[config.mk]
export PLATFORM = ihp-sg13g2
export DESIGN_NAME = write_back_stage_flat
export DESIGN_NICKNAME = d
export VERILOG_FILES = /design/src/rtl/write_back_stage_if.sv /design/src/rtl/write_back_stage.sv /design/src/flat_wrapper.sv
export SDC_FILE = /design/constraint.sdc
export NUM_CORES = 1
export LEC_CHECK = 0
export ABC_AREA = 0
export ABC_CLOCK_PERIOD_IN_PS = 2500
export BUFFER_PORTS_ARGS = -buffer_cell sg13g2_buf_2
export CORE_AREA = 18 18 231 149
export CTS_CLUSTER_SIZE = 8
export DETAILED_ROUTE_END_ITERATION = 16
export DIE_AREA = 0 0 249 167
export MAX_ROUTING_LAYER = Metal4
export SLEW_MARGIN = 20
export SYNTH_ARGS = -nofsm -noshare
export SYNTH_HDL_FRONTEND = slang
export SYNTH_SLANG_ARGS = --single-unit
export TNS_END_PERCENT = 20
[constraint.sdc]
create_clock -name clk -period 2.5 [get_ports clk]
set_input_delay 0.5 -clock clk [delete_from_list [all_inputs] [get_ports clk]]
set_output_delay 0.5 -clock clk [all_outputs]
set_load 0.1 [all_outputs]
[src/rtl/write_back_stage_if.sv]
// Bundles the MEM-stage result fields and the register-file write port of the write-back stage.
// No latency of its own; it carries wires only.
// No backpressure channel: the stall and flush controls travel with the MEM-side fields.
interface write_back_stage_if #(
    parameter int B = 32,
    parameter int D = 5,
    parameter int C = 32
);
    logic         stall;
    logic         flush;
    logic         in_valid;
    logic [B-1:0] mem_data;
    logic [B-1:0] ALU_data;
    logic [B-1:0] pc_plus4;
    logic [1:0]   wb_sel;
    logic [1:0]   load_size;
    logic         load_unsigned;
    logic [1:0]   byte_off;
    logic         RegWrite;
    logic [D-1:0] write_reg;
    logic         reg_we;
    logic [D-1:0] reg_addr;
    logic [B-1:0] data_out;
    logic [C-1:0] retired;

    // MEM-stage side: drives results and controls, observes the write port
    modport master (
        output stall, flush, in_valid, mem_data, ALU_data, pc_plus4,
               wb_sel, load_size, load_unsigned, byte_off, RegWrite, write_reg,
        input  reg_we, reg_addr, data_out, retired
    );

    // Write-back stage side
    modport slave (
        input  stall, flush, in_valid, mem_data, ALU_data, pc_plus4,
               wb_sel, load_size, load_unsigned, byte_off, RegWrite, write_reg,
        output reg_we, reg_addr, data_out, retired
    );
endinterface

[src/rtl/write_back_stage.sv]
// MEM/WB pipeline register: selects the ALU, aligned load or link value and drives the register-file write port.
// Latency is 1 cycle, from the capture edge to the outputs.
// Stall holds every register and flush clears the valid bit; there is no other backpressure.
module write_back_stage #(
    parameter int B = 32,
    parameter int D = 5,
    parameter int C = 32
) (
    input  logic              clk,
    input  logic              reset,
    write_back_stage_if.slave bus
);
    localparam logic [1:0] SEL_MEM   = 2'b01;
    localparam logic [1:0] SEL_PC4   = 2'b10;
    localparam logic [1:0] SIZE_HALF = 2'b01;
    localparam logic [1:0] SIZE_BYTE = 2'b10;

    logic         valid_q,    valid_d;
    logic         regwrite_q, regwrite_d;
    logic [D-1:0] addr_q,     addr_d;
    logic [B-1:0] data_q,     data_d;
    logic [C-1:0] retired_q,  retired_d;

    logic [7:0]   ld_byte;
    logic [15:0]  ld_half;
    logic [B-1:0] load_val;
    logic [B-1:0] sel_val;

    // Pick the addressed byte/half out of the loaded word; half loads ignore byte_off[0]
    always_comb begin
        ld_byte = bus.mem_data[{bus.byte_off, 3'b000} +: 8];
        ld_half = bus.mem_data[{bus.byte_off[1], 4'b0000} +: 16];
    end

    // Sign- or zero-extend sub-word loads; word loads pass the raw word through
    always_comb begin
        load_val = bus.mem_data;
        case (bus.load_size)
            SIZE_BYTE: load_val = {{(B-8){~bus.load_unsigned & ld_byte[7]}}, ld_byte};
            SIZE_HALF: load_val = {{(B-16){~bus.load_unsigned & ld_half[15]}}, ld_half};
            default:   load_val = bus.mem_data;
        endcase
    end

    // Write-back source select is pre-computed so data_out comes straight from a flop
    always_comb begin
        case (bus.wb_sel)
            SEL_MEM: sel_val = load_val;
            SEL_PC4: sel_val = bus.pc_plus4;
            default: sel_val = bus.ALU_data;
        endcase
    end

    // Capture priority: flush kills the valid bit, stall holds everything, otherwise load
    always_comb begin
        valid_d    = valid_q;
        regwrite_d = regwrite_q;
        addr_d     = addr_q;
        data_d     = data_q;
        retired_d  = retired_q;
        if (bus.flush) begin
            valid_d    = 1'b0;
            regwrite_d = bus.RegWrite;
            addr_d     = bus.write_reg;
            data_d     = sel_val;
        end else if (!bus.stall) begin
            valid_d    = bus.in_valid;
            regwrite_d = bus.RegWrite;
            addr_d     = bus.write_reg;
            data_d     = sel_val;
            if (bus.in_valid) begin
                retired_d = retired_q + C'(1);
            end
        end
    end

    // Stage registers, cleared immediately by reset
    always_ff @(posedge clk or posedge reset) begin
        if (reset) begin
            valid_q    <= 1'b0;
            regwrite_q <= 1'b0;
            addr_q     <= '0;
            data_q     <= '0;
            retired_q  <= '0;
        end else begin
            valid_q    <= valid_d;
            regwrite_q <= regwrite_d;
            addr_q     <= addr_d;
            data_q     <= data_d;
            retired_q  <= retired_d;
        end
    end

    // Writes to $zero never reach the register file
    assign bus.reg_we   = valid_q & regwrite_q & (addr_q != '0);
    assign bus.reg_addr = addr_q;
    assign bus.data_out = data_q;
    assign bus.retired  = retired_q;
endmodule

[src/flat_wrapper.sv]
// flat-port wrapper written by rule: the top's interface ports become plain ports
module write_back_stage_flat 
#(
    parameter int B = 32,
    parameter int D = 5,
    parameter int C = 32
)
  (clk, reset, bus_stall, bus_flush, bus_in_valid, bus_mem_data, bus_ALU_data, bus_pc_plus4, bus_wb_sel, bus_load_size, bus_load_unsigned, bus_byte_off, bus_RegWrite, bus_write_reg, bus_reg_we, bus_reg_addr, bus_data_out, bus_retired);
  write_back_stage_if #(.B(B), .D(D), .C(C)) bus_i ();
  input  logic clk;
  input  logic reset;
  input wire logic [$bits(bus_i.stall)-1:0] bus_stall;
  input wire logic [$bits(bus_i.flush)-1:0] bus_flush;
  input wire logic [$bits(bus_i.in_valid)-1:0] bus_in_valid;
  input wire logic [$bits(bus_i.mem_data)-1:0] bus_mem_data;
  input wire logic [$bits(bus_i.ALU_data)-1:0] bus_ALU_data;
  input wire logic [$bits(bus_i.pc_plus4)-1:0] bus_pc_plus4;
  input wire logic [$bits(bus_i.wb_sel)-1:0] bus_wb_sel;
  input wire logic [$bits(bus_i.load_size)-1:0] bus_load_size;
  input wire logic [$bits(bus_i.load_unsigned)-1:0] bus_load_unsigned;
  input wire logic [$bits(bus_i.byte_off)-1:0] bus_byte_off;
  input wire logic [$bits(bus_i.RegWrite)-1:0] bus_RegWrite;
  input wire logic [$bits(bus_i.write_reg)-1:0] bus_write_reg;
  output wire logic [$bits(bus_i.reg_we)-1:0] bus_reg_we;
  output wire logic [$bits(bus_i.reg_addr)-1:0] bus_reg_addr;
  output wire logic [$bits(bus_i.data_out)-1:0] bus_data_out;
  output wire logic [$bits(bus_i.retired)-1:0] bus_retired;
  assign bus_i.stall = bus_stall;
  assign bus_i.flush = bus_flush;
  assign bus_i.in_valid = bus_in_valid;
  assign bus_i.mem_data = bus_mem_data;
  assign bus_i.ALU_data = bus_ALU_data;
  assign bus_i.pc_plus4 = bus_pc_plus4;
  assign bus_i.wb_sel = bus_wb_sel;
  assign bus_i.load_size = bus_load_size;
  assign bus_i.load_unsigned = bus_load_unsigned;
  assign bus_i.byte_off = bus_byte_off;
  assign bus_i.RegWrite = bus_RegWrite;
  assign bus_i.write_reg = bus_write_reg;
  assign bus_reg_we = bus_i.reg_we;
  assign bus_reg_addr = bus_i.reg_addr;
  assign bus_data_out = bus_i.data_out;
  assign bus_retired = bus_i.retired;
  write_back_stage #(.B(B), .D(D), .C(C)) u_core (.clk(clk), .reset(reset), .bus(bus_i));
endmodule
==> results by group, run 1 <==
Run status
  – Status: finished with violations
  – Failing checks: max-fanout violations

Clocking
  – CTS tree: built
  – Clk Latency, worst-skew pair: 0.29 ns
  – H-Tree Level Count: 4
  – Post-CTS sizing: 0
  – CTS clk-pin slew, worst paths: 0.03 ns
  – Num CTS Buffers: 17
  – Post-CTS setup repair buffer count: 0
  – Hold_buf cts: 0
  – Clock tree root driver cell: buf_8
  – Clock Path Buffers: 2
  – CTS Sinks: 71

Final layout
  – Share of layout cells above drive strength 1: 28.61%
  – Ant diodes: 0
  – Final nets: 827
  – Filler cell count: 1767
  – Final core utilization: slightly below 40%
  – Area Overhead vs Synth: 31.96%

Yosys
  – Post-synth net total: 608
  – #FFs+latches synth: 71
  – Sequential area share after synthesis: 43.37%
  – Synth Area per Inst: 16.24 µm²
  – Leading area contributor after synthesis: dfrbpq_1
  – Synth Cell Area: 8021 µm²
  – Synth top area cells: dfrbpq_1, mux2_1, a221oi_1, xnor2_1, a22oi_1
  – Top cell type's share of synthesized area: 43.37%
  – Commonest cells post-synth: dfrbpq_1, mux2_1, inv_1
  – Cells after Synth: 494
  – Ys flop type: dfrbpq_1
  – Yosys cell types: 27
  – Synth Warn #: 1
  – Most frequent cell after synthesis: dfrbpq_1

Drt
  – WL final: 23330 µm
  – Via count: 4415
  – First-pass DRT Iterations: 4
  – Vias per cell: 6.132
  – Iter 0 DRT Violations: 280
  – Post-route antenna net violation count: 0
  – DRC Markers: 0
  – Wire per inst: 32.40 µm

STA
  – Final Hold Vio Count: 0
  – Least-Margin Pin Slew: roughly 0.43 ns
  – Setup-failing EPs final: 0
  – Clock Skew: 0.005633 ns
  – RSZ-0062 raised after global routing: false
  – Fin Setup TNS: 0 ns
  – Fmax: between 0.6 and 0.7 GHz
  – Period utilisation layout: about two thirds
  – Tmin final: roughly 1.6 ns
  – Slew Viols, Final: 0
  – Max-fanout violation count: 1
  – Slew headroom: 82.75%

Global route
  – Total GRT Usage: between 10% and 20%
  – Vias in the first global route: 4840
  – Global-route wire length before repair: 34460 µm
  – Initial antenna violation count: 0
  – Largest net degree at the start of global routing: 17
  – Overflow after GRT: 0

Die
  – Core area: 27330 µm²
  – Die Ht: 167 µm
  – Die area: 41580 µm²
  – Core Rows: 34
  – Initial Util: just under 30%
  – Width of the die: 249 µm
  – # IOs: 184
  – # Taps: 0

Power
  – Pwr dens: 368.9 nW/µm²
  – Tot Pwr: 3905 µW
  – Leakage: about 1.1 µW
  – Peak supply drop: a little under 9 mV

Critical path
  – Arrival @ worst endpoint: 1.79 ns
  – Worst Path Required: 2.67 ns
  – Critical path cell sequence: buf_2 -> buf_1 -> nand3b_1 -> buf_1 -> buf_1 -> mux2_1 -> a221oi_1 -> o21ai_1 -> a22oi_1
  – Worst Setup Start Kind: input pin
  – Critical path endpoint category: flop
  – Most used cell, CP: buf_1
  – Crit-path slowest cell: nand3b_1
  – Max incr delay on CP: 0.26 ns
  – Crit Path Max Fanout: 8
  – Critical path type: in -> reg

Placement
  – Port buffer count: 183
  – HPWL reported at the end of detailed placement: roughly 19000 µm
  – Global placer's final weighted congestion: 0.7005

Worst hold path
  – Worst hold path class: reg -> reg

Job
  – Max Cap Viol: 0
-- through the flow --
step                      hold slack [ns]  instance area, µm²  std cells  worst slack (ns)
after detailed placement           0.2736                9787        694            0.5909
after global routing               0.2898               10590        720            0.7871
after global placement             0.2716                9787        694            0.6561
after floorplan                    0.2733                8021        494            0.5544
final                              0.2839               10590        720            0.8779
after CTS                          0.2814               10590        720            0.9082
-- flip-flops by register name, indices dropped and copies added (netlist names) --
name	count
u_core.bus.retired	32
u_core.valid_q	1
u_core.bus.data_out	32
u_core.bus.reg_addr	5
u_core.regwrite_q	1
-- critical path, delay by kind of cell --
kind,cells,cell delay (ns)
buffers and inverters,4,0.52
AOI/OAI and AO/OA,3,0.35
muxes,1,0.15
and+or+nand+nor,1,0.26
-- cell usage in the layout, fill, tap and decap left out, drive strengths merged --
master,netlist,routed
nor2,5,5
xnor2,27,27
and3,7,7
a221oi,28,28
mux2,44,44
nor4,2,2
nand3b,1,1
nor2b,5,5
a22oi,34,34
xor2,6,6
nand4,10,10
a21oi,14,14
dfrbpq,71,71
a21o,25,25
nand2,31,31
nand3,26,26
and4,4,4
nor3,15,15
nand2b,14,14
o21ai,28,28
and2,13,13
buf,41,258
inv,43,52
-- path summary, 6_finish.rpt --
check / end / slack [ns] / from / cells past startpoint
setup / recovery: u_core.bus.data_out[2] / 0.88 / bus_load_size[0] / 9
hold / removal: u_core.bus.retired[31] / 0.28 / u_core.bus.retired[31] / 1
setup reg to reg: u_core.bus.retired[24] / 1.06 / u_core.bus.retired[0] / 5
hold reg to reg: u_core.bus.retired[31] / 0.28 / u_core.bus.retired[31] / 1
max in group asynchronous: u_core.bus.data_out[13] / 1.37 / reset / 4
min in group asynchronous: u_core.bus.retired[31] / 0.58 / reset / 2
-- power by group --
group / switching (µW) / internal, µW
Clock: 417 / 967
Combinational: 584 / 228
Sequential: 48.7 / 1660
Total: 1050 / 2850
-- per-layer routing --
layer / global-route usage [%] / wire (µm) / vias to the layer above
Metal1: - / - / 2271
Metal5: - / 0 / -
Metal4: 0 / 671 / 0
Metal2: 16.41 / 11030 / 2053
Metal3: 13.35 / 11630 / 91
-- final cells by class --
cell class / count / area, µm² / share of cell area, %
Multi-Input combinational cell: 339 / 3990 / 37.69
Sequential cell: 71 / 3478 / 32.86
Timing Repair Buffer: 241 / 2085 / 19.69
Clock buffer: 17 / 749.3 / 7.079
Inverter: 43 / 234.1 / 2.211
Clock inverter: 9 / 48.99 / 0.4628
-- logic make-up (layout without fill, tap and decap cells) --
family	after synthesis	count (layout)	synth area share, %
buffers and inverters	84	310	6.900
DFF	71	71	43.37
xor gates and xnor gates	33	33	5.972
muxes	44	44	9.954
and+or+nand+nor	133	133	15.36
AOI/OAI and AO/OA	129	129	18.44
Power figures use the tool's default switching activity.
==> inputs of run 2 (changes only) <==
- ABC_CLOCK_PERIOD_IN_PS: 2500 -> 1500
- clock period: 2.5 -> 1.5 ns (I/O delays scaled with it)
==> results by group, run 2 (synthesized netlist as in run 1, its figures left out) <==
Run status
  – Status: finished with violations
  – Failing checks: max-fanout violations

Drt
  – WL final: 23120 µm
  – Post-route antenna net violation count: 0
  – Wire per inst: between 30 and 40 µm
  – DRC Markers: 0
  – First-pass DRT Iterations: 4
  – Via count: 4338
  – Iter 0 DRT Violations: 274
  – Vias per cell: between 5 and 6

Global route
  – Initial antenna violation count: 0
  – Total GRT Usage: 10.23%
  – Vias in the first global route: 4965
  – Largest net degree at the start of global routing: 17
  – Overflow after GRT: 0
  – Global-route wire length before repair: 34780 µm

STA
  – RSZ-0062 raised after global routing: false
  – Fmax: roughly 0.8 GHz
  – Slew Viols, Final: 0
  – Final Hold Vio Count: 0
  – Period utilisation layout: 84.04%
  – Least-Margin Pin Slew: 0.2894 ns
  – Setup-failing EPs final: 0
  – Max-fanout violation count: 1
  – Tmin final: 1.261 ns
  – Slew headroom: 88.46%
  – Clock Skew: 0.007286 ns

Die
  – Core Rows: 34
  – Die Ht: 167 µm
  – # Taps: 0
  – Core area: 27330 µm²
  – # IOs: approximately 180
  – Width of the die: 249 µm
  – Initial Util: 29.35%
  – Die area: around 42000 µm²

Critical path
  – CP endpoint: u_core.bus.retired[31]
  – Critical path endpoint category: flop
  – Crit path buf inv count: 0
  – Worst Reg-to-Reg Cells: 5
  – Worst Setup Start Kind: flop
  – Crit. path cell count: 5
  – Worst flop-to-flop path startpoint: u_core.bus.retired[0]
  – Worst Path Required: 1.67 ns
  – Max incr delay on CP: 0.27 ns
  – Critical path type: reg -> reg
  – Crit-path slowest cell: and4_1
  – Crit Path Max Fanout: 5
  – Critical R2R Capture: u_core.bus.retired[31]
  – Most used cell, CP: and4_1
  – Arrival @ worst endpoint: 1.43 ns
  – FF-to-FF setup slack: 0.24 ns
  – Top delay family on crit path: simple AND/OR/NAND/NOR gates
  – Crit path launch: u_core.bus.retired[0]
  – Critical path cell sequence: nor2b_2 -> and4_1 -> and4_1 -> nand4_1 -> xnor2_1

Final layout
  – Share of layout cells above drive strength 1: between 30% and 40%
  – Most frequent cells in the layout: buf_2, dfrbpq_1, inv_1
  – Final core utilization: 39.28%
  – Final nets: 834
  – Ant diodes: 0
  – Area Overhead vs Synth: 33.82%
  – Leading cell type in the layout, fill and taps excluded: buf_2

Clocking
  – Hold_buf cts: 0
  – CTS tree: built
  – Clk Latency, worst-skew pair: 0.30 ns
  – Clock Path Buffers: 2
  – Post-CTS setup repair buffer count: 0
  – H-Tree Level Count: 4
  – Clock tree root driver cell: buf_8
  – CTS clk-pin slew, worst paths: ~0.03 ns
  – Num CTS Buffers: 17
  – CTS Sinks: 71
  – Post-CTS sizing: 0

Placement
  – Port buffer count: roughly 180
  – HPWL reported at the end of detailed placement: 19270 µm
  – Global placer's final weighted congestion: 0.6847

Power
  – Pwr dens: 607.3 nW/µm²
  – Leakage: 1.102 µW
  – Tot Pwr: 6519 µW
  – Peak supply drop: about 8.3 mV

Worst hold path
  – Worst hold path class: in -> reg

Job
  – Max Cap Viol: 0
## run 2: per-layer routing
| metal | wire [µm] | global-route usage (%) | up-vias |
|---|---|---|---|
| Metal5 | 0 | - | - |
| Metal4 | 303 | 0 | 0 |
| Metal2 | 11490 | 16.52 | 2001 |
| Metal1 | - | - | 2285 |
| Metal3 | 11330 | 13.32 | 52 |
## run 2: report_power, final
group          internal, µW  switching (µW)  total [µW]
Sequential             2770            81.7        2850
Clock                  1610             698        2310
Combinational           394             967        1360
Total                  4770            1750        6520
## run 2: worst min path at each step
stage | startpoint | to | slack [ns] | cells after the start
after floorplan | u_core.valid_q | u_core.valid_q | 0.27 | 2
after global placement | u_core.bus.retired[31] | u_core.bus.retired[31] | 0.28 | 1
after detailed placement | u_core.bus.retired[8] | u_core.bus.retired[8] | 0.28 | 1
after CTS | bus_flush | u_core.valid_q | 0.13 | 2
after global routing | bus_flush | u_core.valid_q | 0.13 | 2
final | bus_flush | u_core.valid_q | 0.16 | 2
## run 2: per-stage QoR
| stage | TNS, ns | hold WS, ns | setup slack (ns) | instance area [µm²] | cells |
|---|---|---|---|---|---|
| 6_report | 0 | 0.1565 | 0.2394 | 10730 | 727 |
| 5_1_grt | 0 | 0.1264 | 0.07756 | 10730 | 727 |
| 4_1_cts | 0 | 0.1265 | 0.2233 | 10730 | 727 |
| 3_5_place_dp | 0 | 0.2828 | 0.1022 | 9936 | 701 |
| 3_3_place_gp | 0 | 0.2774 | 0.1084 | 9936 | 701 |
| 2_1_floorplan | -0.4932 | 0.2733 | -0.08029 | 8023 | 494 |
## run 2: final cells by class
class / instances / area, µm²
Clock buffer: 17 / 749.3
Clock inverter: 9 / 48.99
Fill cell: 1747 / 16590
Inverter: 43 / 235.9
Multi-Input combinational cell: 339 / 3990
Sequential cell: 71 / 3478
Timing Repair Buffer: 248 / 2232
==> inputs of run 3 (changes only) <==
- ABC_CLOCK_PERIOD_IN_PS: 1500 -> 1050
- clock period: 1.5 -> 1.05 ns (I/O delays scaled with it)
==> results by group, run 3 (synthesized netlist as in run 1, its figures left out) <==
Run status
  – Status: finished with violations
  – Failing checks: max-fanout violations, negative setup slack

Worst hold path
  – Worst hold path class: in -> reg

Critical path
  – Max incr delay on CP: 0.22 ns
  – Crit path buf inv count: 1
  – Critical path cell sequence: nor2b_2 -> buf_1 -> and4_2 -> and4_2 -> nand4_1 -> xnor2_1
  – Worst Setup Start Kind: flop
  – Crit Path Max Fanout: 5
  – Most used cell, CP: and4_2
  – Worst Path Required: 1.22 ns
  – Top delay family on crit path: simple AND/OR/NAND/NOR gates
  – Critical path type: reg -> reg
  – Critical path endpoint category: flop
  – Crit-path slowest cell: and4_2
  – Arrival @ worst endpoint: 1.34 ns

STA
  – Least-Margin Pin Slew: 0.3030 ns
  – Slew headroom: 87.92%
  – Fin Setup TNS: -0.9113 ns
  – Period utilisation layout: 111.2%
  – Final Hold Vio Count: 0
  – Tmin final: 1.167 ns
  – Max-fanout violation count: 1
  – RSZ-0062 raised after global routing: true
  – Final WS setup: -0.1172 ns
  – Clock Skew: 0.009466 ns
  – Slew Viols, Final: 0
  – Fmax: 0.8568 GHz
  – Setup-failing EPs final: 19

Placement
  – Port buffer count: ~180
  – Placed Cells: about 770
  – HPWL reported at the end of detailed placement: 20280 µm
  – Global placer's final weighted congestion: 0.6805
  – Setup WS pre-CTS: -0.2378 ns

Final layout
  – Ant diodes: 0
  – Final nets: a little over 900
  – Area Overhead vs Synth: 47.00%
  – Share of layout cells above drive strength 1: 34.08%
  – Most frequent cells in the layout: buf_2, buf_1, dfrbpq_1
  – Fin cells: 804
  – Filler cell count: 1696
  – Final core utilization: 43.15%
  – Leading cell type in the layout, fill and taps excluded: buf_2

Clocking
  – CTS Sinks: between 70 and 80
  – Clock tree root driver cell: buf_8
  – H-Tree Level Count: 4
  – Clock Path Buffers: 2
  – Num CTS Buffers: 17
  – Clk Latency, worst-skew pair: 0.30 ns
  – CTS tree: built
  – CTS clk-pin slew, worst paths: ~0.030 ns

Drt
  – Post-route antenna net violation count: 0
  – First-pass DRT Iterations: 5
  – Via count: roughly 4700
  – DRC Markers: 0
  – Vias per cell: 5.878
  – WL final: roughly 24000 µm
  – Wire per inst: 30.44 µm
  – Iter 0 DRT Violations: 249

Global route
  – Global-route wire length before repair: 36230 µm
  – Vias in the first global route: about 5200
  – Initial antenna violation count: 0
  – Total GRT Usage: between 10% and 20%
  – Overflow after GRT: 0
  – Largest net degree at the start of global routing: 17

Die
  – Die area: roughly 42000 µm²
  – # Taps: 0
  – Width of the die: 249 µm
  – Initial Util: 29.35%
  – Die Ht: ~170 µm
  – # IOs: 184
  – Core area: 27330 µm²
  – Core Rows: 34

Power
  – Tot Pwr: 9538 µW
  – Peak supply drop: 8.969 mV
  – Leakage: 1.057 µW
  – Pwr dens: a little over 800 nW/µm²

Job
  – Max Cap Viol: 0
==> run 3: cell types whose count changed in the layout (fill, tap and decap cells not counted), moves of 2 or more <==
cell / previous run / this run
and4_2: 0 / 2
buf_4: 7 / 28
and4_1: 4 / 2
dfrbpq_1: 71 / 67
nand2_1: 31 / 28
nand2_2: 0 / 3
buf_8: 3 / 22
buf_1: 47 / 86
buf_2: 192 / 190
dfrbpq_2: 0 / 4
==> run 3: final cells by class <==
| type | instances | area (µm²) | share of cell area, % |
|---|---|---|---|
| clock buffers | 17 | 749.3 | 6.355 |
| clock inverters | 9 | 48.99 | 0.4154 |
| inverters | 43 | 235.9 | 2.000 |
| multi-input cells | 339 | 4023 | 34.11 |
| flip-flops and latches | 71 | 3485 | 29.56 |
| repair buffers | 325 | 3250 | 27.56 |
==> run 3: final timing paths <==
| kind | start | end | slack, ns | cells after the start |
|---|---|---|---|---|
| hold / removal | bus_write_reg[0] | u_core.bus.reg_addr[0] | 0.09 | 3 |
| min in group asynchronous | reset | u_core.bus.reg_addr[2] | 0.19 | 2 |
| max in group asynchronous | reset | u_core.bus.data_out[18] | 0.55 | 4 |
| setup / recovery | u_core.bus.retired[0] | u_core.bus.retired[31] | -0.12 | 6 |
| hold reg to reg | u_core.bus.retired[27] | u_core.bus.retired[27] | 0.28 | 1 |
| setup reg to reg | u_core.bus.retired[0] | u_core.bus.retired[31] | -0.12 | 6 |
==> run 3: where the power goes <==
part / internal (µW) / total, µW / switching (µW)
registers: 3960 / 4050 / 90.0
clock network: 2300 / 3300 / 995
logic: 736 / 2190 / 1460
total: 7000 / 9540 / 2540
==> run 3: metal layers <==
| layer | GRT usage [%] | vias to the layer above | routed length, µm |
|---|---|---|---|
| Metal1 | - | 2442 | - |
| Metal3 | 13.53 | 76 | 11720 |
| Metal2 | 17.58 | 2208 | 12150 |
| Metal5 | - | - | 0 |
| Metal4 | 0.1358 | 0 | 602 |
==> run 3: per-stage QoR <==
step / hold slack [ns] / cell area, µm²
after detailed placement: 0.2832 / 10700
after floorplan: 0.2627 / 8023
after global placement: 0.2780 / 10700
final: 0.09089 / 11790
after global routing: 0.05128 / 11790
after CTS: 0.06923 / 11590
==> run 3: timing repair <==
item / 4_1_cts / 5_1_grt
hold buffers: 0 / 0
setup buffers: 3 / 3
resized for setup: 17 / 32
endpoints found under the setup margin: 29 / 44
pin swaps: 14 / 12
==> run 3: worst register-to-register path: stages, from the launching register on <==
cell,delay [ns]
dfrbpq_2,0.18
nor2b_2,0.11
buf_1,0.08
and4_2,0.19
and4_2,0.22
nand4_1,0.14
xnor2_1,0.12
